<file path="src/rtl/mc_wb_ctrl.sv">
// mc_wb_ctrl -- multi-cycle MIPS controller sequencing IF/ID/EX/MEM/WB with
// one instruction in flight. Drives the write-back select (ALU output vs LMD),
// the register-file write and PC update strobes, and runs a ready/timeout
// handshake with data memory.
//
// Ports:
//   clk, rst        rising-edge clock, synchronous active-high reset
//   start           leave IDLE and begin fetching
//   op_code         opcode from IR, captured at the end of ID
//   zero            ALU zero flag, used in EX for BEQ
//   mem_ready       data memory done (read valid / write accepted)
//   if_en, pc_wr    IR load and PC write strobes
//   pc_sel          00 PC+4, 01 branch target, 10 jump target
//   ex_en           ALU stage / ALUOutput load enable
//   mem_rd, mem_wr  data memory requests, held until mem_ready or timeout
//   wb_sel, reg_wr  write-back select (1 = LMD) and register-file write
//   state           current state code (debug)
//   err             00 none, 01 illegal opcode, 10 memory timeout
//
// Optional feature: define MC_WB_CTRL_PERF_EN to add the 32-bit cyc_cnt
// (active cycles) and instr_cnt (completed instructions) outputs.

module mc_wb_ctrl #(
  parameter int MEM_TIMEOUT = 15,  // 1..255
  parameter int OP_W        = 6
) (
  input  logic            clk,
  input  logic            rst,
  input  logic            start,
  input  logic [OP_W-1:0] op_code,
  input  logic            zero,
  input  logic            mem_ready,
  output logic            if_en,
  output logic            pc_wr,
  output logic [1:0]      pc_sel,
  output logic            ex_en,
  output logic            mem_rd,
  output logic            mem_wr,
  output logic            wb_sel,
  output logic            reg_wr,
  output logic [2:0]      state,
  output logic [1:0]      err
`ifdef MC_WB_CTRL_PERF_EN
  ,
  output logic [31:0]     cyc_cnt,
  output logic [31:0]     instr_cnt
`endif
);

  typedef enum logic [2:0] {
    S_IDLE = 3'd0,
    S_IF   = 3'd1,
    S_ID   = 3'd2,
    S_EX   = 3'd3,
    S_MEM  = 3'd4,
    S_WB   = 3'd5,
    S_HALT = 3'd6,
    S_BAD  = 3'd7
  } state_t;

  localparam logic [OP_W-1:0] OP_R   = OP_W'(6'b000000);
  localparam logic [OP_W-1:0] OP_LW  = OP_W'(6'b100011);
  localparam logic [OP_W-1:0] OP_SW  = OP_W'(6'b101011);
  localparam logic [OP_W-1:0] OP_BEQ = OP_W'(6'b000100);
  localparam logic [OP_W-1:0] OP_J   = OP_W'(6'b000010);

  localparam logic [1:0] ERR_NONE = 2'b00;
  localparam logic [1:0] ERR_ILL  = 2'b01;
  localparam logic [1:0] ERR_TMO  = 2'b10;

  localparam logic [7:0] TMO_LAST = 8'(MEM_TIMEOUT - 1);

  state_t          st, nxt;
  logic [OP_W-1:0] opc_q, opc_n;
  logic [7:0]      wcnt, wcnt_n;
  logic [1:0]      err_n;
  logic            pc_wr_q;

  function automatic logic is_legal(input logic [OP_W-1:0] o);
    return (o == OP_R) || (o == OP_LW) || (o == OP_SW) ||
           (o == OP_BEQ) || (o == OP_J);
  endfunction

  // Opcode as it will be seen next cycle; lets the registered strobes for EX
  // and MEM be decoded on the same edge the opcode register loads.
  assign opc_n = (st == S_ID) ? op_code : opc_q;

  always_comb begin
    nxt    = st;
    err_n  = err;
    wcnt_n = wcnt;
    case (st)
      S_IDLE: if (start) nxt = S_IF;
      S_IF:   nxt = S_ID;
      S_ID: begin
        if (!is_legal(op_code)) begin
          nxt   = S_HALT;
          err_n = ERR_ILL;
        end else if (op_code == OP_J) begin
          nxt = S_IF;
        end else begin
          nxt = S_EX;
        end
      end
      S_EX: begin
        if (opc_q == OP_R) begin
          nxt = S_WB;
        end else if (opc_q == OP_LW || opc_q == OP_SW) begin
          nxt    = S_MEM;
          wcnt_n = '0;
        end else if (opc_q == OP_BEQ) begin
          nxt = S_IF;
        end else begin
          nxt   = S_HALT;
          err_n = ERR_ILL;
        end
      end
      S_MEM: begin
        // Ready in the first request cycle counts, so zero-wait memory works.
        if (mem_ready) begin
          nxt = (opc_q == OP_LW) ? S_WB : S_IF;
        end else if (wcnt == TMO_LAST) begin
          nxt   = S_HALT;
          err_n = ERR_TMO;
        end else begin
          wcnt_n = wcnt + 8'd1;
        end
      end
      S_WB:   nxt = S_IF;
      S_HALT: nxt = S_HALT;
      default: begin
        nxt   = S_HALT;
        err_n = ERR_ILL;
      end
    endcase
  end

  // State plus strobes registered from the next state, so strobes are glitch
  // free and requests drop on the same edge that leaves MEM.
  always_ff @(posedge clk) begin
    if (rst) begin
      st      <= S_IDLE;
      opc_q   <= '0;
      wcnt    <= '0;
      err     <= ERR_NONE;
      if_en   <= 1'b0;
      pc_wr_q <= 1'b0;
      ex_en   <= 1'b0;
      mem_rd  <= 1'b0;
      mem_wr  <= 1'b0;
      reg_wr  <= 1'b0;
      wb_sel  <= 1'b0;
    end else begin
      st      <= nxt;
      opc_q   <= opc_n;
      wcnt    <= wcnt_n;
      err     <= err_n;
      if_en   <= (nxt == S_IF);
      pc_wr_q <= (nxt == S_IF);
      ex_en   <= (nxt == S_EX);
      mem_rd  <= (nxt == S_MEM) && (opc_n == OP_LW);
      mem_wr  <= (nxt == S_MEM) && (opc_n == OP_SW);
      reg_wr  <= (nxt == S_WB);
      // wb_sel only moves on WB entry and holds otherwise
      if (nxt == S_WB) wb_sel <= (opc_n == OP_LW);
    end
  end

  // Jump and branch PC updates depend on op_code/zero inside the cycle
  // itself, so they are decoded from the current state.
  logic jmp, br_sel;
  assign jmp    = (st == S_ID) && (op_code == OP_J);
  assign br_sel = (st == S_EX) && (opc_q == OP_BEQ);
  assign pc_wr  = pc_wr_q | jmp | (br_sel & zero);
  assign pc_sel = jmp ? 2'b10 : (br_sel ? 2'b01 : 2'b00);
  assign state  = st;

`ifdef MC_WB_CTRL_PERF_EN
  always_ff @(posedge clk) begin
    if (rst) begin
      cyc_cnt   <= '0;
      instr_cnt <= '0;
    end else begin
      if (st != S_IDLE && st != S_HALT) cyc_cnt <= cyc_cnt + 32'd1;
      // IF entry from any later stage marks a completed instruction
      if ((st == S_ID || st == S_EX || st == S_MEM || st == S_WB) && nxt == S_IF)
        instr_cnt <= instr_cnt + 32'd1;
    end
  end
`endif

endmodule

</file>
<file path="config.mk">
export PLATFORM = asap7
export DESIGN_NAME = mc_wb_ctrl
export DESIGN_NICKNAME = d
export VERILOG_FILES = /design/src/rtl/mc_wb_ctrl.sv
export SDC_FILE = /design/constraint.sdc
export NUM_CORES = 1
export LEC_CHECK = 0
export BUFFER_PORTS_ARGS = -buffer_cell BUFx3_ASAP7_75t_R
export CORE_UTILIZATION = 30
export CORNER = WC
export CTS_CLUSTER_SIZE = 20
export DETAILED_ROUTE_END_ITERATION = 8
export PLACE_DENSITY_LB_ADDON = 0.1
export SLEW_MARGIN = 20
export SYNTH_ARGS = -nofsm -noshare
export SYNTH_HDL_FRONTEND = slang
export SYNTH_SLANG_ARGS = --single-unit
</file>
<file path="constraint.sdc">
# times in ps, capacitances in fF
create_clock -name clk -period 440 [get_ports clk]
set_clock_uncertainty 5 [all_clocks]
set_input_delay 22 -clock clk [delete_from_list [all_inputs] [get_ports clk]]
set_output_delay 22 -clock clk [all_outputs]
set_load 3 [all_outputs]
</file>
<file path="asap7_excerpts/config.mk">
# Some lines of asap7/config.mk
# The design's config.mk overrides what is set with ?=.
export DONT_USE_CELLS          = *x1p*_ASAP7* *xp*_ASAP7*
export DONT_USE_CELLS          += SDF* ICG*
export PLACE_DENSITY ?= 0.60
export MIN_ROUTING_LAYER       ?= M2
export MIN_CLK_ROUTING_LAYER   ?= M4
export MAX_ROUTING_LAYER       ?= M7
</file>
<file path="asap7_excerpts/tech.lef">
# Some lines of asap7/lef/asap7_tech_1x_201209.lef
LAYER M2
  TYPE ROUTING ;
  DIRECTION HORIZONTAL ;
  WIDTH 0.018 ;
  PITCH 0.045 0.036 ;
END M2
LAYER M3
  TYPE ROUTING ;
  DIRECTION VERTICAL ;
  PITCH 0.036 ;
  WIDTH 0.018 ;
END M3
LAYER M4
  TYPE ROUTING ;
  DIRECTION HORIZONTAL ;
  PITCH 0.048 ;
  WIDTH 0.024 ;
END M4
LAYER M5
  TYPE ROUTING ;
  DIRECTION VERTICAL ;
  PITCH 0.048 ;
  WIDTH 0.024 ;
END M5
LAYER M6
  TYPE ROUTING ;
  DIRECTION HORIZONTAL ;
  PITCH 0.064 ;
  WIDTH 0.032 ;
END M6
LAYER M7
  TYPE ROUTING ;
  DIRECTION VERTICAL ;
  PITCH 0.064 ;
  WIDTH 0.032 ;
  TYPE ROUTING ;
  DIRECTION VERTICAL ;
END M7
# Some lines of asap7/lef/asap7sc7p5t_28_R_1x_220121a.lef
SITE asap7sc7p5t
  CLASS CORE ;
  SIZE 0.054 BY 0.270 ;
END asap7sc7p5t
</file>
<file path="asap7_excerpts/setRC.tcl">
# Some lines of asap7/setRC.tcl
# Resistance in kohm and capacitance in fF, per um of wire. Final timing uses extracted values instead.
set_layer_rc -layer M2 -resistance 4.62311E-02 -capacitance 1.84542E-01
set_layer_rc -layer M3 -resistance 3.63251E-02 -capacitance 1.53955E-01
set_layer_rc -layer M4 -resistance 2.03083E-02 -capacitance 1.89434E-01
set_layer_rc -layer M5 -resistance 1.93005E-02 -capacitance 1.71593E-01
set_layer_rc -layer M6 -resistance 1.18619E-02 -capacitance 1.76146E-01
set_layer_rc -layer M7 -resistance 1.25311E-02 -capacitance 1.47030E-01
set_wire_rc -signal -resistance 3.23151E-02 -capacitance 1.73323E-01
set_wire_rc -clock -resistance 5.13971E-02 -capacitance 1.44549E-01
</file>
<file path="asap7_excerpts/cells.lib">
/* An excerpt, not the whole library; the values are those that the flow read. Cells: for some kinds
   of gate, the type with the most total area after synthesis. It also covers part of the worst
   setup path after layout. Some of that path's arcs have their delay table, in full. Of an arc's
   conditions, only those that set its delay on the path are kept. Units and nominal conditions, the
   same in each file, are given once. Other cells, attributes and tables are omitted. */
/* asap7/lib/NLDM/asap7sc7p5t_AO_RVT_SS_nldm_211120.lib.gz */
library (asap7sc7p5t_AO_RVT_SS_nldm_211120) {
  delay_model : table_lookup;
  capacitive_load_unit (1,ff);
  leakage_power_unit : "1pW";
  time_unit : "1ps";
  voltage_unit : "1V";
  nom_temperature : 100;
  nom_voltage : 0.63;
  operating_conditions (PVT_0P63V_100C) {
    process : 1;
    temperature : 100;
    voltage : 0.63;
  }
  lu_table_template (delay_template_7x7_x1) {
    variable_1 : input_net_transition;
    variable_2 : total_output_net_capacitance;
  }
  cell (AO221x1_ASAP7_75t_R) {
    area : 0.1458;
    pin (Y) {
      direction : output;
      function : "(A1 * A2) + (B1 * B2) + (C)";
      max_capacitance : 46.08;
      timing () {
        related_pin : "A2";
        timing_sense : positive_unate;
        timing_type : combinational;
        when : "(A1 * !B1 * !B2 * !C)";
        cell_rise (delay_template_7x7_x1) {
          index_1 ("5, 10, 20, 40, 80, 160, 320");
          index_2 ("0.72, 1.44, 2.88, 5.76, 11.52, 23.04, 46.08");
          values ( \
            "37.4248, 43.3024, 53.5598, 72.6113, 109.79, 183.616, 330.869", \
            "38.7241, 44.6127, 54.8704, 73.9408, 111.098, 184.942, 332.213", \
            "41.3295, 47.2351, 57.4805, 76.5568, 113.728, 187.568, 334.839", \
            "46.5535, 52.443, 62.4797, 81.5321, 118.683, 192.488, 339.779", \
            "56.0018, 61.9689, 72.2343, 91.3508, 128.558, 202.386, 349.684", \
            "70.3133, 76.5214, 87.0473, 106.107, 143.432, 217.357, 364.659", \
            "91.7054, 98.4429, 109.403, 128.871, 166.243, 240.227, 387.891" \
          );
        }
      }
    }
    pin (A1) {
      direction : input;
      capacitance : 0.437155;
    }
    pin (A2) {
      direction : input;
      capacitance : 0.404668;
    }
    pin (B1) {
      direction : input;
      capacitance : 0.483656;
    }
    pin (B2) {
      direction : input;
      capacitance : 0.451061;
    }
    pin (C) {
      direction : input;
      capacitance : 0.447895;
    }
  }
}
/* asap7/lib/NLDM/asap7sc7p5t_INVBUF_RVT_SS_nldm_220122.lib.gz */
library (asap7sc7p5t_INVBUF_RVT_SS_nldm_211120) {
  lu_table_template (delay_template_7x7_x1) {
    variable_1 : input_net_transition;
    variable_2 : total_output_net_capacitance;
  }
  cell (BUFx3_ASAP7_75t_R) {
    area : 0.08748;
    pin (Y) {
      direction : output;
      function : "A";
      max_capacitance : 92.16;
      timing () {
        related_pin : "A";
        timing_sense : positive_unate;
        timing_type : combinational;
        cell_rise (delay_template_7x7_x1) {
          index_1 ("5, 10, 20, 40, 80, 160, 320");
          index_2 ("1.44, 2.88, 5.76, 11.52, 23.04, 46.08, 92.16");
          values ( \
            "21.6123, 25.3873, 32.0785, 44.7256, 69.5331, 118.873, 217.384", \
            "23.3848, 27.1437, 33.8478, 46.5008, 71.3093, 120.657, 219.173", \
            "27.1431, 30.8771, 37.5719, 50.2205, 75.0318, 124.384, 222.905", \
            "33.8486, 37.6256, 44.2903, 56.9299, 81.7746, 131.14, 229.669", \
            "43.5504, 47.4832, 54.324, 67.0602, 91.8163, 141.166, 239.709", \
            "57.0291, 61.3566, 68.4197, 81.1013, 105.991, 155.123, 253.688", \
            "75.1665, 80.082, 87.7301, 100.672, 125.284, 174.562, 273.628" \
          );
        }
      }
    }
    pin (A) {
      direction : input;
      capacitance : 0.587707;
    }
  }
}
/* asap7/lib/NLDM/asap7sc7p5t_OA_RVT_SS_nldm_211120.lib.gz */
library (asap7sc7p5t_OA_RVT_SS_nldm_211120) {
  cell (OA211x2_ASAP7_75t_R) {
    area : 0.11664;
    leakage_power () {
      value : 2244.72;
    }
    pin (Y) {
      direction : output;
      function : "(A1 * B * C) + (A2 * B * C)";
      max_capacitance : 92.16;
    }
    pin (A1) {
      direction : input;
      capacitance : 0.452518;
    }
    pin (A2) {
      direction : input;
      capacitance : 0.481403;
    }
    pin (B) {
      direction : input;
      capacitance : 0.364942;
    }
    pin (C) {
      direction : input;
      capacitance : 0.375156;
    }
  }
}
/* asap7/lib/NLDM/asap7sc7p5t_SEQ_RVT_SS_nldm_220123.lib */
library (asap7sc7p5t_SEQ_RVT_SS_nldm_220123) {
  cell (DFFHQNx1_ASAP7_75t_R) {
    area : 0.2916;
    leakage_power () {
      value : 3148.24;
    }
    pin (QN) {
      direction : output;
      function : "IQN";
      max_capacitance : 46.08;
    }
    pin (CLK) {
      direction : input;
      capacitance : 0.446638;
    }
    pin (D) {
      direction : input;
      capacitance : 0.524726;
    }
    ff (IQN,IQNN) {
      clocked_on : "CLK";
      next_state : "!D";
    }
  }
}
/* asap7/lib/NLDM/asap7sc7p5t_SIMPLE_RVT_SS_nldm_211120.lib.gz */
library (asap7sc7p5t_SIMPLE_RVT_SS_nldm_211120) {
  lu_table_template (delay_template_7x7_x1) {
    variable_1 : input_net_transition;
    variable_2 : total_output_net_capacitance;
  }
  cell (AND2x4_ASAP7_75t_R) {
    area : 0.1458;
    pin (Y) {
      direction : output;
      function : "(A * B)";
      max_capacitance : 184.32;
      timing () {
        related_pin : "B";
        timing_sense : positive_unate;
        timing_type : combinational;
        cell_rise (delay_template_7x7_x1) {
          index_1 ("5, 10, 20, 40, 80, 160, 320");
          index_2 ("2.88, 5.76, 11.52, 23.04, 46.08, 92.16, 184.32");
          values ( \
            "26.8267, 32.4582, 42.4142, 61.3211, 98.4375, 172.419, 320.212", \
            "28.371, 33.9928, 43.9533, 62.8167, 99.9406, 173.908, 321.657", \
            "31.7077, 37.3114, 47.2811, 66.1384, 103.271, 177.245, 324.986", \
            "37.8685, 43.4613, 53.421, 72.3077, 109.435, 183.454, 331.225", \
            "46.6679, 52.425, 62.5623, 81.5753, 118.725, 192.673, 340.453", \
            "58.7975, 64.7971, 75.0238, 94.0764, 131.304, 205.325, 353.032", \
            "74.5627, 81.2622, 91.7229, 110.684, 147.715, 221.954, 369.944" \
          );
        }
      }
    }
    pin (A) {
      direction : input;
      capacitance : 0.952813;
    }
    pin (B) {
      direction : input;
      capacitance : 0.914873;
    }
  }
  cell (NAND2x1_ASAP7_75t_R) {
    area : 0.08748;
    leakage_power () {
      value : 1019.9;
    }
    pin (Y) {
      direction : output;
      function : "(!A) + (!B)";
      max_capacitance : 46.08;
    }
    pin (A) {
      direction : input;
      capacitance : 0.924899;
    }
    pin (B) {
      direction : input;
      capacitance : 0.924444;
    }
  }
}
</file>
# Use of the excerpt's cells after synthesis
# synth_cells_by_type
cell	count	area_um2
DFFHQNx1	25	7.290
OA211x2	12	1.400
NAND2x1	13	1.137
AND2x4	1	0.146
AO221x1	1	0.146
other types (30)	110	11.139
total	162	21.258

# Slew, load and delay along the final worst setup path
# Loads are pin plus wire capacitance. Wire resistance can move a delay away from a plain table lookup.
# layout_launch
kind	reg-to-output
launch_clk_at_ps	75.3
# layout_arcs
cell	pins	edges	wire_delay_in_ps	input_transition_ps	load_fF	arc_delay_ps
DFFHQNx2	CLK->QN	rise->fall	0.0	68.3	5.60	130.5
NOR2x1	B->Y	fall->rise	1.0	64.7	1.55	32.0
BUFx3	A->Y	rise->rise	0.2	41.7	1.55	34.5
AND3x4	B->Y	rise->rise	0.1	14.9	2.76	41.5
AND2x4	B->Y	rise->rise	0.2	21.7	1.17	28.9
AO221x1	A2->Y	rise->rise	0.1	13.1	0.63	38.8
BUFx3	A->Y	rise->rise	0.0	19.8	3.18	31.4
# layout_path_end
arrival_time_ps	414.9
required_time_ps	413.0
path_slack_ps	-1.9

==> flow_results.xml <==
<?xml version="1.0" encoding="UTF-8"?>
<metrics>
  <group name="logic_synthesis">
    <metric name="syn_avg_cell_area" unit="sq um">0.131</metric>
    <metric name="ys_ff_latch" unit="">25</metric>
    <metric name="fraction_of_the_yosys_area_taken_by_sequential_cells" unit="%">34.3</metric>
    <metric name="mappedNetlistNets" unit="">173</metric>
    <metric name="syn-cell-area" unit="sq um">21.3</metric>
    <metric name="ys_warn_count" unit="">1</metric>
    <metric name="yosys_cell_types" unit="">35</metric>
    <metric name="netlist_instances" unit="">162</metric>
  </group>
  <group name="clock_tree">
    <metric name="htree_levels" unit="">1</metric>
    <metric name="clock_sinks" unit="">25</metric>
    <metric name="clk_root_buffer_cell" unit="">BUFx2</metric>
    <metric name="cts_buffer_count" unit="">3</metric>
    <metric name="cts-root-to-sink-buffers" unit="">2</metric>
    <metric name="clkTransAtPathRegs" unit="ps">69</metric>
    <metric name="tritoncts" unit="">built</metric>
    <metric name="worstSkewPairLatency" unit="ps">75</metric>
  </group>
  <group name="worst_setup_path">
    <metric name="worst_r2r_path_depth" unit="">7</metric>
    <metric name="timing.critical_path.mode_cell" unit="">BUFx3</metric>
    <metric name="arrival" unit="ps">415</metric>
    <metric name="critical_path.startpoint_type" unit="">flip-flop</metric>
    <metric name="regToRegStartpoint" unit="">state[1]$_SDFF_PP0_</metric>
    <metric name="critPathCaptureType" unit="">output port</metric>
    <metric name="timing.critical_path.depth" unit="">6</metric>
    <metric name="timing.critical_path.from" unit="">state[1]$_SDFF_PP0_</metric>
    <metric name="reg2reg_slack" unit="ps">-0.3</metric>
    <metric name="critical-path-slowest-cell" unit="">DFFHQNx2</metric>
    <metric name="worst_r2r_endpoint" unit="">wcnt[6]$_SDFFE_PP0P_</metric>
    <metric name="critical_path_class" unit="">flip-flop to output port</metric>
    <metric name="cp_top_family" unit="">flip-flops</metric>
    <metric name="worstPathRequired" unit="ps">413</metric>
    <metric name="crit_path_cell_trace" unit="">NOR2x1 &gt; BUFx3 &gt; AND3x4 &gt; AND2x4 &gt; AO221x1 &gt; BUFx3</metric>
    <metric name="critical_path.endpoint" unit="">pc_wr</metric>
    <metric name="cpPeakStageDelay" unit="ps">130</metric>
    <metric name="critical_path_buf_inv_count" unit="">2</metric>
    <metric name="cp_max_fo" unit="">4</metric>
  </group>
  <group name="global_routing">
    <metric name="grt_use_total" unit="%">5.07</metric>
    <metric name="global_route.overflow_total" unit="">0</metric>
    <metric name="grt_first_pass_wirelength" unit="microns">710</metric>
    <metric name="grt_pass1_vias" unit="">1512</metric>
    <metric name="grt_max_degree" unit="">15</metric>
  </group>
  <group name="placement">
    <metric name="placed_area" unit="sq um">24.8</metric>
    <metric name="dpl_worst_slack" unit="ps">5.25</metric>
    <metric name="placement.io_buffers" unit="">24</metric>
    <metric name="gp_routability_congestion" unit="">0.531</metric>
    <metric name="place_inst" unit="">251</metric>
    <metric name="dp.final_hpwl" unit="microns">334</metric>
  </group>
  <group name="floorplanning">
    <metric name="die_w" unit="microns">10.4</metric>
    <metric name="core-area" unit="sq um">67.8</metric>
    <metric name="top_level_ports" unit="">25</metric>
    <metric name="fp.dieArea" unit="sq um">109</metric>
    <metric name="floorplan.initialDensity" unit="%">31.4</metric>
    <metric name="rows" unit="">30</metric>
    <metric name="chipHeight" unit="microns">10.4</metric>
  </group>
  <group name="layout">
    <metric name="layout.cells.most_common_list" unit="">BUFx2 (35), BUFx3 (27), DFFHQNx1 (24)</metric>
    <metric name="final-instance-count-excl-fill" unit="">271</metric>
    <metric name="final_core_utilization" unit="%">39.2</metric>
    <metric name="mostFrequentLayoutCell" unit="">BUFx2</metric>
    <metric name="final_design_area_no_fill" unit="sq um">26.6</metric>
    <metric name="layout-drive-gt1-share" unit="%">50.2</metric>
    <metric name="num-nets-final" unit="">223</metric>
    <metric name="areaGrowthSynthToFinish" unit="%">25.1</metric>
    <metric name="antenna_cells_inserted" unit="">0</metric>
  </group>
  <group name="detailed_routing">
    <metric name="drt_iter0_markers" unit="">9</metric>
    <metric name="drt-vias-per-instance" unit="">5.73</metric>
    <metric name="detail_route.first_pass.iterations" unit="">2</metric>
    <metric name="drc" unit="">0</metric>
    <metric name="detail_route.wirelength" unit="microns">425</metric>
    <metric name="route.vias.total" unit="">1554</metric>
    <metric name="postRouteAntennaNets" unit="">0</metric>
    <metric name="wire_per_inst" unit="microns">1.57</metric>
  </group>
  <group name="run_status">
    <metric name="outcome" unit="">complete, but fails checks</metric>
    <metric name="violations" unit="">setup timing</metric>
  </group>
  <group name="timing">
    <metric name="hold_viol_final" unit="">0</metric>
    <metric name="setup-violations-final" unit="">2</metric>
    <metric name="final_period_minus_worst_setup_slack" unit="ps">442</metric>
    <metric name="tns" unit="ps">-2.16</metric>
    <metric name="max_freq" unit="MHz">2260</metric>
    <metric name="fin_ws" unit="ps">-1.88</metric>
    <metric name="worst_pin_slew" unit="ps">84.0</metric>
    <metric name="setup_repair_after_global_routing_missed_its_margin" unit="">true</metric>
    <metric name="worst_max_slew_margin_expressed_relative_to_the_limit" unit="%">73.7</metric>
    <metric name="slew_viol_final" unit="">0</metric>
    <metric name="holdWs" unit="ps">7.20</metric>
    <metric name="period_utilization_post_route" unit="%">100</metric>
  </group>
  <group name="job">
    <metric name="maxCapViolCount" unit="">0</metric>
  </group>
  <group name="pwr">
    <metric name="total_power" unit="uW">235</metric>
    <metric name="ir_drop" unit="uV">1910</metric>
    <metric name="p_per_area" unit="nW/um^2">8830</metric>
    <metric name="power.leakage" unit="nW">371</metric>
  </group>
  <group name="worst_hold_path">
    <metric name="hold_depth" unit="">3</metric>
    <metric name="worstHoldPathType" unit="">input pin to flip-flop</metric>
  </group>
</metrics>
[worst min-delay path by stage]
| stage | end | start |
|---|---|---|
| 4_1_cts | opc_q[0]$_SDFF_PP0_ | op_code[0] |
| 3_5_place_dp | err[1]$_SDFFE_PP0P_ | rst |
| 5_1_grt | opc_q[1]$_SDFF_PP0_ | op_code[1] |
| 6_report | opc_q[0]$_SDFF_PP0_ | op_code[0] |
| 2_1_floorplan | opc_q[3]$_SDFF_PP0_ | op_code[3] |
| 3_3_place_gp | err[1]$_SDFFE_PP0P_ | rst |
[power breakdown]
group / total (mW) / internal, mW / switching (mW) / leakage (nW)
logic: 0.121 / 0.0596 / 0.0613 / 299
registers: 0.0842 / 0.0740 / 0.0101 / 65.2
clock network: 0.0295 / 0.0130 / 0.0165 / 7.07
[state kept, by name (all words and copies together), names as in the netlist]
name     cells
err          2
ex_en        1
mem_rd       1
mem_wr       1
opc_q        6
pc_wr_q      1
reg_wr       1
state        3
wb_sel       1
wcnt         8
[cells by family after synthesis]
logic type	synth area share, %
simple gates	31.5
buf+inv	13.4
compound gates	18.5
flops	34.3
xor+xnor	2.26
[per-layer routing]
metal	up-vias	wire length [microns]	GRT usage, %
M7	-	0	0
M6	0	0	0
M5	0	15	1.77
M4	16	21	1.29
M3	59	200	9.89
M2	829	188	11.7
M1	650	-	-
[final cells by class]
| cell class | instances | area [sq um] |
|---|---|---|
| Clock buffer | 4 | 0.423 |
| Fill cell | 354 | 41.2 |
| Inverter | 20 | 1.09 |
| Multi-Input combinational cell | 102 | 11.2 |
| Sequential cell | 25 | 7.30 |
| Tap cell | 60 | 1.75 |
| Timing Repair Buffer | 60 | 4.84 |
[cell usage after synthesis]
| master | n | area [sq um] |
|---|---|---|
| NAND2x1 | 13 | 1.14 |
| BUFx2 | 9 | 0.656 |
| AND5x1 | 1 | 0.117 |
| OAI21x1 | 4 | 0.467 |
| OR2x2 | 1 | 0.0875 |
| AOI21x1 | 4 | 0.467 |
| NAND3x1 | 1 | 0.160 |
| DFFHQNx1 | 25 | 7.29 |
| AO21x1 | 3 | 0.262 |
| BUFx12f | 2 | 0.525 |
| OR3x1 | 7 | 0.612 |
| BUFx6f | 4 | 0.583 |
| AND5x2 | 1 | 0.292 |
| OA21x2 | 4 | 0.408 |
| AND2x2 | 11 | 0.962 |
| AND4x1 | 3 | 0.306 |
| AOI22x1 | 2 | 0.292 |
| OR5x1 | 5 | 0.583 |
| AND2x4 | 1 | 0.146 |
| NOR3x1 | 2 | 0.321 |
| NOR2x1 | 9 | 0.787 |
| AOI221x1 | 1 | 0.204 |
| INVx8 | 1 | 0.146 |
| AND4x2 | 1 | 0.117 |
| AO32x1 | 1 | 0.117 |
| XOR2x2 | 3 | 0.481 |
| AND3x2 | 1 | 0.102 |
| AOI211x1 | 1 | 0.175 |
| AND3x1 | 7 | 0.612 |
| AND3x4 | 1 | 0.204 |
| OA211x2 | 12 | 1.40 |
| AO221x1 | 1 | 0.146 |
| NOR2x2 | 1 | 0.146 |
| INVx5 | 2 | 0.204 |
| INVx1 | 17 | 0.744 |
[tightest hold or removal path, stage by stage]
cell and delay (ps):
BUFx2 23, BUFx3 27, OA211x2 47
[what timing repair did]
item | 4_1_cts | 5_1_grt
setup buffers | 7 | 0
gates resized for setup | 4 | 1
hold buffers | 9 | 0
endpoints found under the hold margin | 12 | 0
endpoints found under the setup margin | 3 | 8
pin swaps | 1 | 2
Power figures use the tool's default switching activity.
